The PDK used here is IHP SG13G2 with a modified .lib file: the timing, capacitance and power values were changed, while the .lef, .gds and wire RC files are unchanged. All results below are for the modified .lib, and differ from what the original PDK gives.

--- src/rtl/fetch_sequencer.sv ---
// rtl/fetch_sequencer.sv - fetch PC sequencer with stall, redirect, mult/div busy and fault tracking
module fetch_sequencer #(
    parameter logic [31:0] RESET_PC    = 32'h0000_3000,
    parameter int          IM_WORDS    = 1024,
    parameter int          MULT_CYCLES = 5,
    parameter int          DIV_CYCLES  = 10,
    parameter int          CNT_W       = 4
) (
    input  logic        clk,
    input  logic        reset,
    input  logic        hazard_stall,
    input  logic        md_start,
    input  logic        md_is_div,
    input  logic        md_use,
    input  logic        redirect,
    input  logic [31:0] redirect_pc,
    output logic [31:0] pc,
    output logic        if_valid,
    output logic        stall_d,
    output logic        md_busy,
    output logic        pc_fault
);

    localparam logic [1:0] ST_BOOT  = 2'd0;
    localparam logic [1:0] ST_RUN   = 2'd1;
    localparam logic [1:0] ST_FAULT = 2'd2;

    // One past the last legal fetch address; 33 bits so the bound cannot wrap.
    localparam logic [32:0] PC_LIMIT = {1'b0, RESET_PC} + (33'(IM_WORDS) << 2);

    localparam logic [CNT_W-1:0] MULT_LOAD = CNT_W'(MULT_CYCLES);
    localparam logic [CNT_W-1:0] DIV_LOAD  = CNT_W'(DIV_CYCLES);

    logic [1:0]       state_q, state_d;
    logic [31:0]      pc_q, pc_d;
    logic [CNT_W-1:0] cnt_q, cnt_d;

    logic [31:0] cand_pc;
    logic        cand_illegal;
    logic        running;

    assign running  = (state_q == ST_RUN);
    assign pc       = pc_q;
    assign if_valid = running;
    assign pc_fault = (state_q == ST_FAULT);
    assign md_busy  = (cnt_q != '0);
    assign stall_d  = running & (hazard_stall | (md_busy & md_use));

    // Candidate next fetch address and its legality against the memory window.
    always_comb begin
        cand_pc      = redirect ? redirect_pc : (pc_q + 32'd4);
        cand_illegal = (cand_pc[1:0] != 2'b00)
                     | (cand_pc < RESET_PC)
                     | ({1'b0, cand_pc} >= PC_LIMIT);
    end

    // Sequencing: BOOT lasts one cycle, RUN accepts unstalled candidates, FAULT is terminal.
    always_comb begin
        state_d = state_q;
        pc_d    = pc_q;
        case (state_q)
            ST_BOOT: state_d = ST_RUN;
            ST_RUN: begin
                if (!stall_d) begin
                    if (cand_illegal) begin
                        state_d = ST_FAULT;
                    end else begin
                        pc_d = cand_pc;
                    end
                end
            end
            ST_FAULT: state_d = ST_FAULT;
            default:  state_d = ST_BOOT;
        endcase
    end

    // Mult/div busy counter: a start (re)loads, otherwise count down to zero.
    always_comb begin
        cnt_d = cnt_q;
        if (md_start) begin
            cnt_d = md_is_div ? DIV_LOAD : MULT_LOAD;
        end else if (cnt_q != '0) begin
            cnt_d = cnt_q - 1'b1;
        end
    end

    // State registers with asynchronous active-low reset.
    always_ff @(posedge clk or negedge reset) begin
        if (!reset) begin
            state_q <= ST_BOOT;
            pc_q    <= RESET_PC;
            cnt_q   <= '0;
        end else begin
            state_q <= state_d;
            pc_q    <= pc_d;
            cnt_q   <= cnt_d;
        end
    end

endmodule
--- config.mk ---
export PLATFORM = ihp-sg13g2
export DESIGN_NAME = fetch_sequencer
export DESIGN_NICKNAME = d
export VERILOG_FILES = /design/src/rtl/fetch_sequencer.sv
export SDC_FILE = /design/constraint.sdc
export NUM_CORES = 1
export LEC_CHECK = 0
export BUFFER_PORTS_ARGS = -buffer_cell sg13g2_buf_2
export CORE_AREA = 30 30 118 121
export CTS_CLUSTER_SIZE = 8
export DETAILED_ROUTE_END_ITERATION = 10
export DIE_AREA = 0 0 148 151
export GPL_TIMING_DRIVEN = 0
export LIB_FILES = /design/modified/sg13g2_stdcell_typ_1p20V_25C.lib
export PLACE_DENSITY_LB_ADDON = 0.05
export SETUP_SLACK_MARGIN = 0.02
export SKIP_CTS_REPAIR_TIMING = 1
export SLEW_MARGIN = 10
export SYNTH_ARGS = -nofsm -noshare
export SYNTH_HDL_FRONTEND = slang
export SYNTH_SLANG_ARGS = --single-unit
--- constraint.sdc ---
create_clock -name clk -period 6.6 [get_ports clk]
set_input_delay 0.33 -clock clk [delete_from_list [all_inputs] [get_ports clk]]
set_output_delay 0.33 -clock clk [all_outputs]
set_load 0.03 [all_outputs]
--- ihp-sg13g2_excerpts/config.mk ---
# Excerpt of ihp-sg13g2/config.mk
# A value set with ?= is a default, which the design's own settings replace.
export DONT_USE_CELLS += \
sg13g2_lgcp_1 \
sg13g2_sighold \
sg13g2_slgcp_1 \
sg13g2_dfrbp_2
export MIN_ROUTING_LAYER    ?= Metal2
export MAX_ROUTING_LAYER    ?= Metal5
--- ihp-sg13g2_excerpts/tech.lef ---
# Excerpt of ihp-sg13g2/lef/sg13g2_tech.lef
LAYER Metal2
  TYPE ROUTING ;
  DIRECTION VERTICAL ;
  PITCH 0.48 ;
  WIDTH 0.20 ;
END Metal2
LAYER Metal3
  TYPE ROUTING ;
  DIRECTION HORIZONTAL ;
  PITCH 0.42 ;
  WIDTH 0.20 ;
END Metal3
LAYER Metal4
  TYPE ROUTING ;
  DIRECTION VERTICAL ;
  PITCH 0.48 ;
  WIDTH 0.20 ;
END Metal4
LAYER Metal5
  TYPE ROUTING ;
  DIRECTION HORIZONTAL ;
  PITCH 0.42 ;
  WIDTH 0.20 ;
END Metal5
# Excerpt of ihp-sg13g2/lef/sg13g2_stdcell.lef
SITE CoreSite
  CLASS CORE ;
  SIZE 0.48 BY 3.78 ;
END CoreSite
--- ihp-sg13g2_excerpts/setRC.tcl ---
# Excerpt of ihp-sg13g2/setRC.tcl
# kohm/um and pF/um, for estimates until the routed wires are extracted.
set_layer_rc -layer Metal2 -resistance 2.53519E-03 -capacitance 1.69121E-04
set_layer_rc -layer Metal3 -resistance 1.54329E-03 -capacitance 1.82832E-04
set_layer_rc -layer Metal4 -resistance 6.31424E-04 -capacitance 1.66454E-04
set_layer_rc -layer Metal5 -resistance 6.84051E-04 -capacitance 8.57431E-05
set_wire_rc -signal -resistance 2.07259E-03 -capacitance 1.73072E-04
set_wire_rc -clock -resistance 2.48603E-03 -capacitance 1.44812E-04
--- ihp-sg13g2_excerpts/modified/cells.lib ---
/* Modified .lib (not the original IHP SG13G2 values) */
/* An excerpt, not the whole library; the values are the modified ones that the flow read. Cells:
   for some kinds of gate, the type with the most instances after synthesis (run 1). Some cells of
   the worst setup path after layout (run 1) are included. Delay tables are given for some arcs of
   that path, cut to the rows and columns near its slews and loads. Of an arc's conditions, only
   those that set its delay on the path are kept. The other tables are samples, cut to their first
   index points. Everything else is left out. */
/* /design/modified/sg13g2_stdcell_typ_1p20V_25C.lib (modified) */
library (sg13g2_stdcell_typ_1p20V_25C) {
  delay_model : table_lookup;
  capacitive_load_unit (1,pf);
  leakage_power_unit : "1pW";
  time_unit : "1ns";
  voltage_unit : "1V";
  nom_voltage : 1.2;
  power_lut_template (POWER_7x7ds1) {
    variable_1 : input_transition_time;
    variable_2 : total_output_net_capacitance;
  }
  lu_table_template (TIMING_DELAY_7x7ds1) {
    variable_1 : input_net_transition;
    variable_2 : total_output_net_capacitance;
  }
  power_lut_template (passive_POWER_7x1ds1) {
    variable_1 : input_transition_time;
  }
  cell (sg13g2_a21oi_1) {
    area : 9.072;
    cell_leakage_power : 68.6862;
    pin (Y) {
      direction : "output";
      function : "!((A1*A2)+B1)";
      internal_power () {
        related_pin : "B1";
        rise_power (POWER_7x7ds1) {
          index_1 ("0.0186, 0.0966");
          index_2 ("0.001, 0.0234");
          values ( \
            "0.00160949, 0.00193062", \
            "0.00156683, 0.00175201" \
          );
        }
      }
    }
    pin (A1) {
      direction : "input";
      capacitance : 0.00247141;
    }
    pin (A2) {
      direction : "input";
      capacitance : 0.00250058;
    }
    pin (B1) {
      direction : "input";
      capacitance : 0.0023602;
    }
  }
  cell (sg13g2_a221oi_1) {
    area : 14.5152;
    pin (Y) {
      direction : "output";
      function : "!((A1*A2)+(B1*B2)+C1)";
      timing () {
        related_pin : "B1";
        timing_sense : negative_unate;
        timing_type : combinational;
        when : "(A1 * !A2 * B2 * !C1)";
        cell_rise (TIMING_DELAY_7x7ds1) {
          index_1 ("0.0186, 0.0966");
          index_2 ("0.001, 0.0234, 0.039");
          values ( \
            "0.164149, 0.509519, 0.746114", \
            "0.210021, 0.560634, 0.798255" \
          );
        }
      }
    }
    pin (A1) {
      direction : "input";
      capacitance : 0.00243257;
    }
    pin (A2) {
      direction : "input";
      capacitance : 0.00246203;
    }
    pin (B1) {
      direction : "input";
      capacitance : 0.00239811;
    }
    pin (B2) {
      direction : "input";
      capacitance : 0.00247688;
    }
    pin (C1) {
      direction : "input";
      capacitance : 0.00234184;
    }
  }
  cell (sg13g2_and2_1) {
    area : 9.072;
    cell_leakage_power : 152.747;
    pin (X) {
      direction : "output";
      function : "(A*B)";
      timing () {
        related_pin : "A";
        timing_sense : positive_unate;
        timing_type : combinational;
        cell_rise (TIMING_DELAY_7x7ds1) {
          index_1 ("0.174, 0.3294");
          index_2 ("0.001, 0.0234");
          values ( \
            "0.188985, 0.300508", \
            "0.236156, 0.352288" \
          );
        }
      }
      internal_power () {
        related_pin : "B";
        rise_power (POWER_7x7ds1) {
          index_1 ("0.0186, 0.0966, 0.174");
          index_2 ("0.001, 0.0234");
          values ( \
            "0.00580078, 0.00609955", \
            "0.00561777, 0.00588522", \
            "0.00558443, 0.00580738" \
          );
        }
      }
    }
    pin (A) {
      direction : "input";
      capacitance : 0.00211032;
    }
    pin (B) {
      direction : "input";
      capacitance : 0.00210498;
    }
  }
  cell (sg13g2_buf_1) {
    area : 7.2576;
    cell_leakage_power : 83.8409;
    pin (X) {
      direction : "output";
      function : "A";
      timing () {
        related_pin : "A";
        timing_sense : positive_unate;
        timing_type : combinational;
        cell_rise (TIMING_DELAY_7x7ds1) {
          index_1 ("0.0186, 0.0966, 0.174, 0.3294, 0.6408");
          index_2 ("0.001, 0.0234, 0.039, 0.0648, 0.108");
          values ( \
            "0.0884676, 0.205261, 0.282826, 0.410858, 0.624725", \
            "0.147694, 0.265626, 0.343317, 0.471148, 0.685343", \
            "0.184743, 0.303987, 0.381531, 0.509577, 0.723485", \
            "0.236576, 0.360813, 0.438211, 0.565679, 0.779336", \
            "0.30626, 0.443234, 0.519968, 0.647274, 0.860137" \
          );
        }
      }
    }
    pin (A) {
      direction : "input";
      capacitance : 0.00215022;
    }
  }
  cell (sg13g2_dfrbpq_1) {
    area : 48.9888;
    cell_leakage_power : 428.833;
    pin (Q) {
      direction : "output";
      function : "IQ";
      timing () {
        related_pin : "CLK";
        timing_sense : non_unate;
        timing_type : rising_edge;
        cell_rise (TIMING_DELAY_7x7ds1) {
          index_1 ("0.0186, 0.0966");
          index_2 ("0.001, 0.0234");
          values ( \
            "0.179759, 0.254789", \
            "0.222965, 0.298657" \
          );
        }
      }
    }
    pin (CLK) {
      direction : "input";
      capacitance : 0.00329592;
      internal_power () {
        rise_power (passive_POWER_7x1ds1) {
          index_1 ("0.0186, 0.0966");
          values ( \
            "0.00662808, 0.0063963" \
          );
        }
      }
    }
    pin (D) {
      direction : "input";
      capacitance : 0.00168935;
    }
    pin (RESET_B) {
      direction : "input";
      capacitance : 0.00605313;
    }
    ff (IQ,IQN) {
      clear : "RESET_B'";
      clocked_on : "CLK";
      next_state : "D";
    }
  }
  cell (sg13g2_inv_1) {
    area : 5.4432;
    cell_leakage_power : 36.5419;
    pin (Y) {
      direction : "output";
      function : "!(A)";
      timing () {
        related_pin : "A";
        timing_sense : negative_unate;
        timing_type : combinational;
        cell_rise (TIMING_DELAY_7x7ds1) {
          index_1 ("0.0186, 0.0966");
          index_2 ("0.001, 0.0234, 0.039");
          values ( \
            "0.0353713, 0.146023, 0.220396", \
            "0.0685134, 0.219092, 0.296428" \
          );
        }
      }
    }
    pin (A) {
      direction : "input";
      capacitance : 0.00246601;
    }
  }
  cell (sg13g2_mux2_1) {
    area : 18.144;
    cell_leakage_power : 214.315;
    pin (X) {
      direction : "output";
      function : "(!S*A0)+(S*A1)";
      timing () {
        related_pin : "S";
        timing_sense : negative_unate;
        timing_type : combinational;
        when : "(A0 * !A1)";
        cell_fall (TIMING_DELAY_7x7ds1) {
          index_1 ("0.0966, 0.174, 0.3294, 0.6408");
          index_2 ("0.001, 0.0234");
          values ( \
            "0.20467, 0.283216", \
            "0.229987, 0.308392", \
            "0.266301, 0.344818", \
            "0.319416, 0.397962" \
          );
        }
      }
    }
    pin (A0) {
      direction : "input";
      capacitance : 0.00330885;
    }
    pin (A1) {
      direction : "input";
      capacitance : 0.00343269;
    }
    pin (S) {
      direction : "input";
      capacitance : 0.00600987;
    }
  }
  cell (sg13g2_nand2_1) {
    area : 7.2576;
    cell_leakage_power : 84.4954;
    pin (Y) {
      direction : "output";
      function : "!(A*B)";
    }
    pin (A) {
      direction : "input";
      capacitance : 0.00360741;
    }
    pin (B) {
      direction : "input";
      capacitance : 0.00372265;
    }
  }
  cell (sg13g2_nand3_1) {
    area : 9.072;
    pin (Y) {
      direction : "output";
      function : "!(A*B*C)";
      timing () {
        related_pin : "C";
        timing_sense : negative_unate;
        timing_type : combinational;
        cell_fall (TIMING_DELAY_7x7ds1) {
          index_1 ("0.0186, 0.0966");
          index_2 ("0.001, 0.0234");
          values ( \
            "0.0645807, 0.21754", \
            "0.093669, 0.252852" \
          );
        }
      }
    }
    pin (A) {
      direction : "input";
      capacitance : 0.00359971;
    }
    pin (B) {
      direction : "input";
      capacitance : 0.00376186;
    }
    pin (C) {
      direction : "input";
      capacitance : 0.00372396;
    }
  }
  cell (sg13g2_nor4_1) {
    area : 10.8864;
    cell_leakage_power : 76.8166;
    pin (Y) {
      direction : "output";
      function : "!(A+B+C+D)";
      timing () {
        related_pin : "B";
        timing_sense : negative_unate;
        timing_type : combinational;
        cell_rise (TIMING_DELAY_7x7ds1) {
          index_1 ("0.0966, 0.174, 0.3294");
          index_2 ("0.001, 0.0234, 0.039");
          values ( \
            "0.209494, 0.622325, 0.90544", \
            "0.235304, 0.654671, 0.938379", \
            "0.271711, 0.716419, 1.00148" \
          );
        }
      }
    }
    pin (A) {
      direction : "input";
      capacitance : 0.00289715;
    }
    pin (B) {
      direction : "input";
      capacitance : 0.00291291;
    }
    pin (C) {
      direction : "input";
      capacitance : 0.00288316;
    }
    pin (D) {
      direction : "input";
      capacitance : 0.00274761;
    }
  }
  cell (sg13g2_o21ai_1) {
    area : 9.072;
    cell_leakage_power : 83.5824;
    pin (Y) {
      direction : "output";
      function : "!((A1+A2)*B1)";
      timing () {
        related_pin : "A1";
        timing_sense : negative_unate;
        timing_type : combinational;
        cell_rise (TIMING_DELAY_7x7ds1) {
          index_1 ("0.0186, 0.0966");
          index_2 ("0.001, 0.0234");
          values ( \
            "0.0675099, 0.225863", \
            "0.0963018, 0.258592" \
          );
        }
      }
    }
    pin (A1) {
      direction : "input";
      capacitance : 0.00313554;
    }
    pin (A2) {
      direction : "input";
      capacitance : 0.00310676;
    }
    pin (B1) {
      direction : "input";
      capacitance : 0.00298496;
    }
  }
  cell (sg13g2_or4_1) {
    area : 14.5152;
    cell_leakage_power : 100.528;
    pin (X) {
      direction : "output";
      function : "(A+B+C+D)";
      timing () {
        related_pin : "C";
        timing_sense : positive_unate;
        timing_type : combinational;
        cell_fall (TIMING_DELAY_7x7ds1) {
          index_1 ("0.174, 0.3294, 0.6408");
          index_2 ("0.001, 0.0234");
          values ( \
            "0.394477, 0.557522", \
            "0.457372, 0.625931", \
            "0.549851, 0.728846" \
          );
        }
      }
    }
    pin (A) {
      direction : "input";
      capacitance : 0.0031313;
    }
    pin (B) {
      direction : "input";
      capacitance : 0.00302155;
    }
    pin (C) {
      direction : "input";
      capacitance : 0.00298191;
    }
    pin (D) {
      direction : "input";
      capacitance : 0.00288257;
    }
  }
  cell (sg13g2_xor2_1) {
    area : 14.5152;
    cell_leakage_power : 110.89;
    pin (X) {
      direction : "output";
      function : "(A^B)";
      timing () {
        related_pin : "A";
        timing_sense : non_unate;
        timing_type : combinational;
        cell_rise (TIMING_DELAY_7x7ds1) {
          index_1 ("0.0186, 0.0966");
          index_2 ("0.001, 0.0234");
          values ( \
            "0.0781058, 0.253587", \
            "0.116162, 0.29761" \
          );
        }
      }
    }
    pin (A) {
      direction : "input";
      capacitance : 0.00563036;
    }
    pin (B) {
      direction : "input";
      capacitance : 0.0050329;
    }
  }
}
(results with the modified .lib)
# Word level (Yosys, flattened, before mapping)
# Index checks and enable logic that the tools add are counted.
# totals
output_inout_bits	36
word_cells	31
input_bits	39
regBits	38
# op_classes
n_eq_ne	4
magnitude_cmp	2
reduce_logical	6
n_mux	7
bitwise	7
addsub	2
# ops
operator	n
32-bit by 3-bit adder with 32-bit output, second input constant	1
32-bit by 15-bit >= comparator with 1-bit output, second input constant	1
32-bit by 14-bit < comparator with 1-bit output, second input constant	1
32-bit two-way mux	1
4-bit two-way mux	3
2-bit one-hot mux with 3 select lines	1
2-bit two-way mux	2
2-bit inequality test, second input constant	2
2-bit nonzero test	2
4-bit nonzero test	1
4-bit by 1-bit subtractor with 4-bit output, second input constant	1
1-bit OR	3
3-bit AND reduction	1
1-bit AND	2
2-bit by 1-bit == test with 1-bit output, second input constant	1
2-bit == test, second input constant	1
2-bit logical NOT	1
1-bit inverter	2
2-bit AND reduction	1

# Depth between registers and ports, before layout
# Gate-level depths: netlist (run 1).
# logic_depth
word_depth	8
mapped_depth	11
mapped_depth_nobuf	7

# Least setup slack after synthesis (run 1)
# OpenSTA, ideal clock, no wires.
# synth_timing
kind	reg2reg
from	reg pc_q[16] (netlist: pc[16])
to	reg pc_q[6] (netlist: pc[6])
period_less_slack_ns	2.796
setup_time_ns	0.157
required_ns	6.443
path_slack_ns	3.804
stages_incl_launch_ff	11
arrival_ns	2.639
path_buffers	3
cell_sequence	dfrbpq_1 -> inv_1 -> or4_1 -> nor4_1 -> mux2_1 -> a221oi_1 -> buf_1 -> and2_1 -> buf_2 -> buf_8 -> a21oi_1
# synth_via
elab_chain_len	7
elab_cells_between_ends	8
classes_between	add/sub: 1; order compare: 2; mux: 1; bitwise: 3; reduce/logical: 1
# synth_rtl
item	line	text
start, declared	35	logic [31:0] pc_q, pc_d;
start signal, assigned	95	pc_q <= pc_d;
32-bit by 3-bit adder with 32-bit output *	51	cand_pc = redirect ? redirect_pc : (pc_q + 32'd4);
32-bit two-way mux *	51	
32-bit by 14-bit < comparator with 1-bit output	53	| (cand_pc < RESET_PC)
1-bit OR	53	
1-bit OR *	54	| ({1'b0, cand_pc} >= PC_LIMIT);
1-bit inverter (no line) *	-	
3-bit AND reduction (no line) *	-	
# Every way passes the cells marked *; elsewhere a longest branch is shown, timed or not.
# A chain may end at the register's enable or synchronous reset.

# Worst setup path after layout (run 1)
# layout_timing
from	reg pc_q[11] (netlist: pc[11])
to	reg pc_q[10] (netlist: pc[10])
# The elaborated chain is that of the path after synthesis.

# Use of the excerpt's cells after synthesis (run 1)
# synth_cell_usage
cell	n	total_area_um2
dfrbpq_1	38	1861.6
and2_1	25	226.8
a21oi_1	24	217.7
nor4_1	20	217.7
o21ai_1	20	181.4
inv_1	15	81.6
buf_1	10	72.6
nand2_1	9	65.3
nand3_1	7	63.5
mux2_1	4	72.6
a221oi_1	4	58.1
or4_1	4	58.1
xor2_1	2	29.0
types not in the excerpt (15)	50	508.0
all cells	232	3714.0

# Worst setup path after layout (run 1), arc by arc
# With extracted wires. A load is pins plus wire; the timer also models wire resistance, so a delay can differ from the table's value at that load.
# layout_launch
kind	reg2reg
launch_clk_at_ns	0.4430
# layout_arcs
cell	arc	edges	input_wire_delay_ns	input_slew_ns	load_cap_pF	arc_delay_ns
dfrbpq_1	CLK->Q	rise->rise	0.0000	0.0778	0.0182	0.2704
nand3_1	C->Y	rise->fall	0.0002	0.0939	0.0159	0.1982
or4_1	C->X	fall->fall	0.0003	0.1766	0.0216	0.5450
nor4_1	B->Y	fall->rise	0.0004	0.1987	0.0081	0.3751
mux2_1	S->X	rise->fall	0.0001	0.3050	0.0066	0.2802
a221oi_1	B1->Y	fall->rise	0.0001	0.0553	0.0034	0.2234
buf_1	A->X	rise->rise	0.0000	0.2260	0.0228	0.3197
and2_1	A->X	rise->rise	0.0001	0.1803	0.0030	0.2007
buf_2	A->X	rise->rise	0.0000	0.0512	0.0248	0.1927
buf_8	A->X	rise->rise	0.0002	0.1078	0.0121	0.1810
buf_1	A->X	rise->rise	0.0000	0.0425	0.0456	0.3332
a21oi_1	A1->Y	rise->fall	0.0018	0.3393	0.0043	0.2352
# layout_path_end
arrival_ns	3.8011
required_ns	6.8703
path_slack_ns	3.0691

(results with the modified .lib)
==> impl_metrics.json, run 1 <==
{
  "via_per_inst": 6.060,
  "fp.coreArea_um2": 7925,
  "start_kind": "register",
  "crit_path_max_fanout": 8,
  "cap_violations": 0,
  "utilization_pct": 59.00,
  "dr.first_iter.drc_count": 126,
  "die-area_um2": 22350,
  "h-tree-depth": 3,
  "critPathRequiredTime_ps": 6870,
  "synth.top_cell.area_share_pct": 50.12,
  "gr-total-overflow": 0,
  "setup_ws_ps": 3069,
  "final_cell_area_um2": 4676,
  "critPathBufInv": 4,
  "yosysWarnings": 1,
  "nets": 374,
  "fp.dieH_um": 151,
  "syn_area_um2": 3714,
  "path_cells": "nand3_1, or4_1, nor4_1, mux2_1, a221oi_1, buf_1, and2_1, buf_2, buf_8, buf_1, a21oi_1",
  "cpMaxStageDelayCell": "or4_1",
  "io_buffers": 74,
  "path_class": "register to register",
  "wirelength_mm": 9.294,
  "stdcell_count": 335,
  "wire_per_inst_um": 27.74,
  "cts.clk_slew.worst_paths_ps": 80,
  "ios": 75,
  "antenna_cells": 0,
  "drc_errors": 0,
  "cts_max_path_buffers": 2,
  "tightest_slew_ps": 551.1,
  "nWellTaps": 0,
  "crit_arrival_ps": 3800,
  "hold_start": "md_is_div",
  "grt_pass1_vias": 1999,
  "power.density_nw_per_um2": 76.47,
  "cts_sinks": 38,
  "area_delta_synth_final_pct": 25.89,
  "synth_most_common_cell": "dfrbpq_1",
  "ir_drop_mv": 0.8393,
  "synthCells": 232,
  "finalMaxSlewViolations": 0,
  "track_usage_pct": 5.754,
  "firstDrtPassIters": 4,
  "path_delay_family": "simple AND/OR/NAND/NOR gates",
  "num_rows": 24,
  "drive_gt1_share_pct": 26.87,
  "setup_viol": 0,
  "floorplan.initialDensity_pct": 46.86,
  "insertion_delay_ps": 450,
  "finalCritPeriodShare_pct": 53.50,
  "place.gp.congestion": 0.5478,
  "cts-root-buf": "buf_4",
  "rrSetupSlack_ps": 3070,
  "synth_cell_type_count": 28,
  "crit_path_max_incr_delay_ps": 540,
  "syn_nets": 271,
  "die_x_um": 148,
  "grt_max_degree": 9,
  "p_leak_nw": 208.3,
  "r2r_start": "pc[11]$_DFFE_PN0P_",
  "cts_tree": "built",
  "final_hold_viol_count": 0,
  "ys_seq_elements": 38,
  "ys_seq_area_share_pct": 50.12,
  "dpl_cell_area_um2": 4516,
  "fmax_mhz": 283.2,
  "status": "finished, final reports clean",
  "post-place-ws_ps": 3060,
  "yosysTopAreaCell": "dfrbpq_1",
  "synthFlopType": "dfrbpq_1",
  "fin_total_pwr_mw": 0.3575,
  "min_path_type": "input pin to register",
  "synth.area.top_cells": "dfrbpq_1, and2_1, nor4_1, a21oi_1, o21ai_1",
  "drv_fanout": 0,
  "period_minus_slack_ps": 3531,
  "antenna_found_initial": 0,
  "fin_hold_ws_ps": 184.0,
  "slew_headroom_pct": 78.02,
  "path_common_cell": "buf_1",
  "fin_tns_setup_ps": 0,
  "hpwlAfterDp_mm": 7.699,
  "ff2ff_path_depth": 11,
  "grt_pass1_wl_mm": 13.90,
  "reg2reg_to": "pc[10]$_DFFE_PN0P_",
  "setup.worst_path.end_class": "register",
  "dp_cells": 324,
  "fin_worst_skew_ps": 6.432,
  "rsz0062_at_grt": "false",
  "whs_path_depth": 2,
  "synth_common_cells": "dfrbpq_1, and2_1, a21oi_1",
  "cts-buffers-inserted": 9,
  "vias": 2030,
  "min_to": "cnt_q[1]$_DFFE_PN0P_",
  "ant_nets": 0,
  "synth.avg_cell_area_um2": 16.01
}
==> flip-flops by register name, summed over array words and instances (netlist names) <==
name,cells
pc,32
state_q,2
cnt_q,4
==> how the worst max path moves through the flow <==
stage                             from                 end  slack, ps  cells after the start
global route         pc[2]$_DFFE_PN0P_  pc[10]$_DFFE_PN0P_       2750                     12
CTS                  pc[9]$_DFFE_PN0P_  pc[10]$_DFFE_PN0P_       3050                     11
global placement     pc[9]$_DFFE_PN0P_   pc[5]$_DFFE_PN0P_       3490                      9
finish              pc[11]$_DFFE_PN0P_  pc[10]$_DFFE_PN0P_       3070                     11
detailed placement            redirect   pc[9]$_DFFE_PN0P_       3060                     12
floorplan           pc[16]$_DFFE_PN0P_   pc[6]$_DFFE_PN0P_       3800                     10
==> kinds of logic after synthesis <==
| group | count (synthesis) | synth area share, % |
|---|---|---|
| buffers and inverters | 28 | 5.276 |
| flip-flops | 38 | 50.12 |
| XOR/XNOR | 2 | 0.7816 |
| AO/OA/AOI/OAI | 54 | 14.26 |
| multiplexers | 4 | 1.954 |
| AND/OR/NAND/NOR | 106 | 27.60 |
==> layout make-up <==
cell class	count	area, um2
sequential	38	1862
buffer	13	114.3
clock buffer	11	159.7
inverter	15	81.65
multi-input combinational	166	1657
fill	452	3250
timing repair buffer	92	802.0
==> worst reg2reg max path: cells and delay by family, from the launching register on <==
kind / cells / stage delay [ps]
AO/OA/AOI/OAI: 2 / 460
buffers and inverters: 4 / 1020
flip-flops: 1 / 270
multiplexers: 1 / 280
AND/OR/NAND/NOR: 4 / 1330
==> layer usage <==
metal	vias to the layer above	global-route usage [%]	wire, um	part of all wire (%)
Metal2	900	16.03	5437	59
Metal3	57	7.988	3612	39
Metal5	-	0	0	0
Metal4	0	0	244	2.6
Metal1	1073	-	-	-
==> power breakdown <==
group	internal [mW]	switching, mW
registers	0.190	0.00514
clock network	0.0477	0.0544
logic	0.0202	0.0403
total	0.257	0.0999
==> layout by cell type (no fill, tap or decap), drive strengths merged <==
cell type / Yosys / final
a22oi: 2 / 2
nand2: 10 / 10
nor2: 9 / 9
or4: 4 / 4
nor4: 21 / 21
a21oi: 24 / 24
or2: 3 / 3
nand4: 5 / 5
nand3b: 1 / 1
and3: 2 / 2
or3: 1 / 1
inv: 15 / 15
buf: 13 / 116
mux2: 4 / 4
dfrbpq: 38 / 38
o21ai: 20 / 20
nand3: 7 / 7
xor2: 2 / 2
nor3: 10 / 10
a21o: 4 / 4
a221oi: 4 / 4
nand2b: 7 / 7
and2: 25 / 25
nor2b: 1 / 1
Power figures use the tool's default switching activity.
==> inputs of run 2 (changes only) <==
--- a/config.mk
+++ b/config.mk
@@ -5,11 +5,12 @@
 export SDC_FILE = /design/constraint.sdc
 export NUM_CORES = 1
 export LEC_CHECK = 0
+export ABC_AREA = 1
 export BUFFER_PORTS_ARGS = -buffer_cell sg13g2_buf_2
-export CORE_AREA = 30 30 118 121
+export CORE_AREA = 30 30 129 132
 export CTS_CLUSTER_SIZE = 8
 export DETAILED_ROUTE_END_ITERATION = 10
-export DIE_AREA = 0 0 148 151
+export DIE_AREA = 0 0 159 162
 export GPL_TIMING_DRIVEN = 0
 export LIB_FILES = /design/modified/sg13g2_stdcell_typ_1p20V_25C.lib
 export PLACE_DENSITY_LB_ADDON = 0.05
==> constraint.sdc (replaced) <==
create_clock -name clk -period 3.1 [get_ports clk]
set_input_delay 0.155 -clock clk [delete_from_list [all_inputs] [get_ports clk]]
set_output_delay 0.155 -clock clk [all_outputs]
set_load 0.03 [all_outputs]
(results with the modified .lib)
==> run 2 against run 1 <==
  * The flow now finishes with violations (setup timing)
  * Setup slack worse by 4000 ps
  * Area after synthesis is 26% higher
  * First-iteration DRC count is 8.7% higher
  * Count of clock-buffer cells in the layout is 5 higher
  * Fmax fell by 12%
  * Routed wire length increased by 16%
  * Global-route usage decreased by 0.33 points
  * Non-clock buffer count increased by 25
  * Register-to-register slack lost 4000 ps
  * Clock power is 140% higher
  * Utilization up 3.6 points
  * Highest routed layer unchanged
==> impl_metrics.json, run 2 <==
{
  "status": "finished, violations left",
  "violations": "setup timing",
  "use_metal3_pct": 8.392,
  "path_class": "register to register",
  "syn_area_um2": 4674,
  "synthFlopType": "dfrbpq_1",
  "cts-buffers-inserted": 9,
  "grt_use_metal2_pct": 13.98,
  "cts_sinks": 38,
  "nets": 517,
  "cap_violations": 0,
  "ir_drop_mv": 2.017,
  "h-tree-depth": 3,
  "synth.top_cell.area_share_pct": 39.83,
  "ios": 75,
  "start_kind": "register",
  "fin_hold_ws_ps": 20.55,
  "tightest_slew_ps": 500.6,
  "place.gp.congestion": 0.5156,
  "synth.avg_cell_area_um2": 13.35,
  "yosysWarnings": 1,
  "yosysTopAreaCell": "dfrbpq_1",
  "grt_pass1_wl_mm": 15.65,
  "dr.first_iter.drc_count": 137,
  "setup_ws_ps": -918.0,
  "area_delta_synth_final_pct": 29.46,
  "drc_errors": 0,
  "final_hold_viol_count": 0,
  "nWellTaps": 0,
  "power.density_nw_per_um2": 134.0,
  "synthXorXnorAreaFrac_pct": 3.727,
  "p_leak_nw": 239.5,
  "num_rows": 26,
  "critPathRequiredTime_ps": 3410,
  "ys_seq_elements": 38,
  "drive_gt1_share_pct": 37.27,
  "fin_worst_skew_ps": 16.19,
  "synth.area.top_cells": "dfrbpq_1, nand2_2, nand2_1, o21ai_1, inv_1",
  "synth_most_common_cell": "nand2_1",
  "die-area_um2": 25760,
  "antenna_found_initial": 0,
  "synth_compound_area_share_pct": 8.502,
  "wire_per_inst_um": 22.31,
  "crit_arrival_ps": 4330,
  "wirelength_mm": 10.78,
  "cts.clk_slew.worst_paths_ps": 80,
  "fmax_mhz": 248.9,
  "crit_path_max_fanout": 8,
  "finalMaxSlewViolations": 0,
  "hpwlAfterDp_mm": 8.638,
  "io_buffers": 73,
  "period_minus_slack_ps": 4018,
  "antenna_cells": 0,
  "fp.dieH_um": 162,
  "grt_pass1_vias": 2367,
  "synthCells": 350,
  "final_common_cell": "buf_2",
  "vias": 2447,
  "syn_nets": 389,
  "via_per_inst": 5.066,
  "cts_tree": "built",
  "grt_max_degree": 9,
  "largest_reg_flops": 32,
  "synthSimpleGateAreaFrac_pct": 33.58,
  "drv_fanout": 0,
  "rsz0062_at_grt": "true",
  "synth_cell_type_count": 25,
  "final_cell_mix": "buf_2, nand2_1, inv_1",
  "floorplan.initialDensity_pct": 48.33,
  "cts-root-buf": "buf_4",
  "die_x_um": 159,
  "cts_max_path_buffers": 2,
  "setup_viol": 34,
  "fp.coreArea_um2": 9671,
  "setup.worst_path.end_class": "register",
  "synth_mux_area_share_pct": 0,
  "rrSetupSlack_ps": -920,
  "ant_nets": 0,
  "grtUsagemetal4_pct": 0,
  "finalCritPeriodShare_pct": 129.6,
  "track_usage_pct": 5.423,
  "synth_comb_area_leader": "simple AND/OR/NAND/NOR gates",
  "busiest_layer": "Metal2",
  "synth_common_cells": "nand2_1, inv_1, nand2_2",
  "min_path_type": "input pin to register",
  "insertion_delay_ps": 450,
  "ys_seq_area_share_pct": 39.83,
  "fin_total_pwr_mw": 0.8110,
  "slew_headroom_pct": 80.03,
  "firstDrtPassIters": 4,
  "gr-total-overflow": 0
}
## run 2: cell types whose count changed in the layout (fill, tap and decap cells not counted), sizes merged, moves of 6 or more
cell and delta:
nor2b +6, o21ai +19, buf +29, nor2 +9, a21oi -22, and2 -25
nand2 +84, nand4 +19, xnor2 +8, nor4 -21, nor3 -8, nand3 +10
inv +58
## run 2: layout make-up
cell class              count  area [um2]
inverters                  73       442.7
flip-flops and latches     38        1869
repair buffers            117        1138
clock buffers              16       196.0
fillers                   540        3620
plain buffers              13       235.9
multi-input cells         226        2170
## run 2: final timing paths
kind	start	to	cells after the start
hold reg to reg	state_q[0]$_DFFE_PN0P_	state_q[0]$_DFFE_PN0P_	1
min in group asynchronous	reset	pc[9]$_DFFE_PN0P_	2
setup reg to reg	pc[3]$_DFFE_PN0P_	pc[3]$_DFFE_PN0P_	23
hold / removal	md_start	cnt_q[3]$_DFFE_PN0P_	3
setup / recovery	pc[3]$_DFFE_PN0P_	pc[3]$_DFFE_PN0P_	23
max in group asynchronous	reset	pc[3]$_DFFE_PN0P_	4
## run 2: cell families (layout without fill, tap and decap cells)
logic type / after synthesis / after routing
compound gates: 43 / 43
xor+xnor: 12 / 12
buf+inv: 86 / 219
flops: 38 / 38
simple gates: 171 / 171
## run 2: report_power, final
part | internal, mW | switching (mW)
Sequential | 0.410 | 0.00983
Clock | 0.116 | 0.128
Combinational | 0.0470 | 0.100
## run 2: per-stage QoR
stage | cell area (um2) | setup slack (ps) | TNS [ps] | utilization [%] | instances
after floorplan | 4683 | -480.5 | -15000 | - | 350
after global placement | 5345 | -884.6 | -28580 | 55.27 | 423
after detailed placement | 5469 | -1410 | -42070 | 56.55 | 440
after CTS | 5665 | -1448 | -43000 | 58.57 | 456
after global routing | 6051 | -1258 | -40660 | 62.57 | 483
final | 6051 | -918.0 | -29070 | 62.57 | 483
## run 2: layer usage
layer	part of all wire [%]	wire [um]
Metal5	0	0
Metal2	54	5824
Metal3	43	4644
Metal4	2.9	309
## run 2: critical path: stages, from the launching register on
cell and delay [ps]:
dfrbpq_2 260, nand3_1 140, nor2_2 160, nand4_1 230, nor2_2 190, nand4_1 200
nor2_2 170, nand4_1 220, nor2_2 150, nand4_1 280, nor2_2 200, buf_1 200
nand2_2 70, nand3_1 60, o21ai_1 90, nor2_2 100, nand4_1 170, nor2_2 190
nand3_1 160, buf_8 230, buf_16 160, buf_16 160, nand2_2 50, nand2_2 50
==> inputs of run 3 (changes only) <==
--- a/config.mk
+++ b/config.mk
@@ -8,6 +8,7 @@
 export ABC_AREA = 1
 export BUFFER_PORTS_ARGS = -buffer_cell sg13g2_buf_2
 export CORE_AREA = 30 30 129 132
+export CTS_BUF_LIST = sg13g2_buf_8 sg13g2_buf_16
 export CTS_CLUSTER_SIZE = 8
 export DETAILED_ROUTE_END_ITERATION = 10
 export DIE_AREA = 0 0 159 162
(results with the modified .lib)
==> run 3 against run 2 <==
  * The run still ends with setup timing unresolved
  * Register-to-register slack barely moved
  * Via count rose by 0.65%
  * Combinational power barely moved
  * Sequential power barely moved
  * Non-clock buffer count fell by 2
  * Die area did not move
  * Fmax fell by 0.19%
  * Routed wire length fell by 0.45%
  * Critical path depth fell by 2
  * Cell count fell by 0.41%
  * Power rose by 9.7%
  * Largest cell class unchanged
  * Highest routed layer unchanged
==> impl_metrics.json, run 3 (same netlist as run 2, synthesis figures left out) <==
{
  "status": "finished, violations left",
  "violations": "setup timing",
  "floorplan.initialDensity_pct": 48.33,
  "h-tree-depth": 3,
  "critPathRequiredTime_ps": 3310,
  "antenna_found_initial": 0,
  "setup_viol": 34,
  "die-area_um2": 25760,
  "fp.dieH_um": 162,
  "path_class": "register to register",
  "setup_ws_ps": -925.9,
  "area_delta_synth_final_pct": 30.82,
  "io_buffers": 73,
  "final_hold_viol_count": 0,
  "crit_path_max_fanout": 8,
  "antenna_cells": 0,
  "cts_sinks": 38,
  "finalMaxSlewViolations": 0,
  "fmax_mhz": 248.4,
  "wire_per_inst_um": 22.30,
  "insertion_delay_ps": 340,
  "die_x_um": 159,
  "track_usage_pct": 5.488,
  "dp_cells": 440,
  "setup.worst_path.end_class": "register",
  "cts_tree": "built",
  "dr.first_iter.drc_count": 112,
  "slew_headroom_pct": 79.38,
  "whs_path_depth": 3,
  "hold_start": "md_is_div",
  "reg2reg_to": "pc[10]$_DFFE_PN0P_",
  "place.gp.congestion": 0.5156,
  "power.density_nw_per_um2": 145.5,
  "ios": 75,
  "cts.clk_slew.worst_paths_ps": 50,
  "rsz0062_at_grt": "true",
  "firstDrtPassIters": 4,
  "fp.coreArea_um2": 9671,
  "wirelength_mm": 10.73,
  "grt_max_degree": 9,
  "crit_arrival_ps": 4230,
  "largest_reg_flops": 32,
  "stdcell_count": 481,
  "p_leak_nw": 240.1,
  "drv_fanout": 0,
  "grt_pass1_wl_mm": 15.80,
  "cts-root-buf": "buf_8",
  "drc_errors": 0,
  "utilization_pct": 63.23,
  "fin_worst_skew_ps": 6.629,
  "cts_max_path_buffers": 2,
  "min_to": "cnt_q[3]$_DFFE_PN0P_",
  "cap_violations": 0,
  "grt_pass1_vias": 2388,
  "vias": 2463,
  "r2r_start": "pc[3]$_DFFE_PN0P_",
  "ir_drop_mv": 1.477,
  "min_path_type": "input pin to register",
  "fin_hold_ws_ps": 85.73,
  "finalCritPeriodShare_pct": 129.9,
  "hpwlAfterDp_mm": 8.638,
  "start_kind": "register",
  "drive_gt1_share_pct": 36.38,
  "ant_nets": 0,
  "gr-total-overflow": 0,
  "via_per_inst": 5.121,
  "nets": 515,
  "final_cell_mix": "buf_2, inv_1, nand2_1",
  "num_rows": 26,
  "period_minus_slack_ps": 4026,
  "ff2ff_path_depth": 21,
  "nWellTaps": 0,
  "cts-buffers-inserted": 9,
  "tightest_slew_ps": 517.0,
  "final_common_cell": "buf_2",
  "rrSetupSlack_ps": -930
}
[run 3: worst max-delay path by stage]
stage                                  from  slack, ps                 end
final                     pc[3]$_DFFE_PN0P_       -930  pc[10]$_DFFE_PN0P_
after CTS                 pc[4]$_DFFE_PN0P_      -1460  pc[10]$_DFFE_PN0P_
after floorplan           pc[3]$_DFFE_PN0P_       -480  pc[11]$_DFFE_PN0P_
after global placement    pc[2]$_DFFE_PN0P_       -880   pc[3]$_DFFE_PN0P_
after global routing      pc[3]$_DFFE_PN0P_      -1240   pc[3]$_DFFE_PN0P_
after detailed placement  pc[4]$_DFFE_PN0P_      -1410  pc[10]$_DFFE_PN0P_
[run 3: metrics by stage]
stage	setup TNS (ps)	total power [mW]	instance area (um2)	worst slack [ps]
2_1_floorplan	-15000	0.5091	4683	-480.5
3_3_place_gp	-28580	0.5643	5345	-884.6
3_5_place_dp	-42070	0.5721	5469	-1410
4_1_cts	-43350	0.8923	5719	-1456
5_1_grt	-39640	0.9359	6115	-1236
6_report	-28950	0.8898	6115	-925.9
[run 3: metal layers]
layer | wire length [um] | global-route usage [%]
Metal2 | 5913 | 13.77
Metal5 | 0 | 0
Metal4 | 115 | 0
Metal3 | 4699 | 8.778
[run 3: cell type report]
| type | count | area (um2) |
|---|---|---|
| buffer | 13 | 250.4 |
| clock buffer | 9 | 212.3 |
| clock inverter | 7 | 38.10 |
| fill | 528 | 3556 |
| inverter | 73 | 440.9 |
| multi-input combinational | 226 | 2166 |
| sequential | 38 | 1869 |
| timing repair buffer | 115 | 1138 |
[run 3: worst max-delay path, cell delays in order, from the launching register on]
cell      delay [ps]
dfrbpq_2         240
nand3_1          140
nor2_2           160
nand4_1          230
nor2_2           190
nand4_1          200
nor2_2           170
nand4_1          240
nor2_2           160
nand4_1          270
nor2_2           200
nand4_1          290
inv_2            140
nand3_1          120
xnor2_1          150
o21ai_1          180
nand3_1          160
buf_8            240
buf_16           170
buf_16           160
nand2_2           50
nand2_2           50
[run 3: report_power, final]
| group | total [mW] | internal [mW] | switching (mW) |
|---|---|---|---|
| sequential | 0.423 | 0.413 | 0.0104 |
| clock | 0.321 | 0.173 | 0.147 |
| combinational | 0.146 | 0.0457 | 0.100 |
| total | 0.890 | 0.631 | 0.258 |
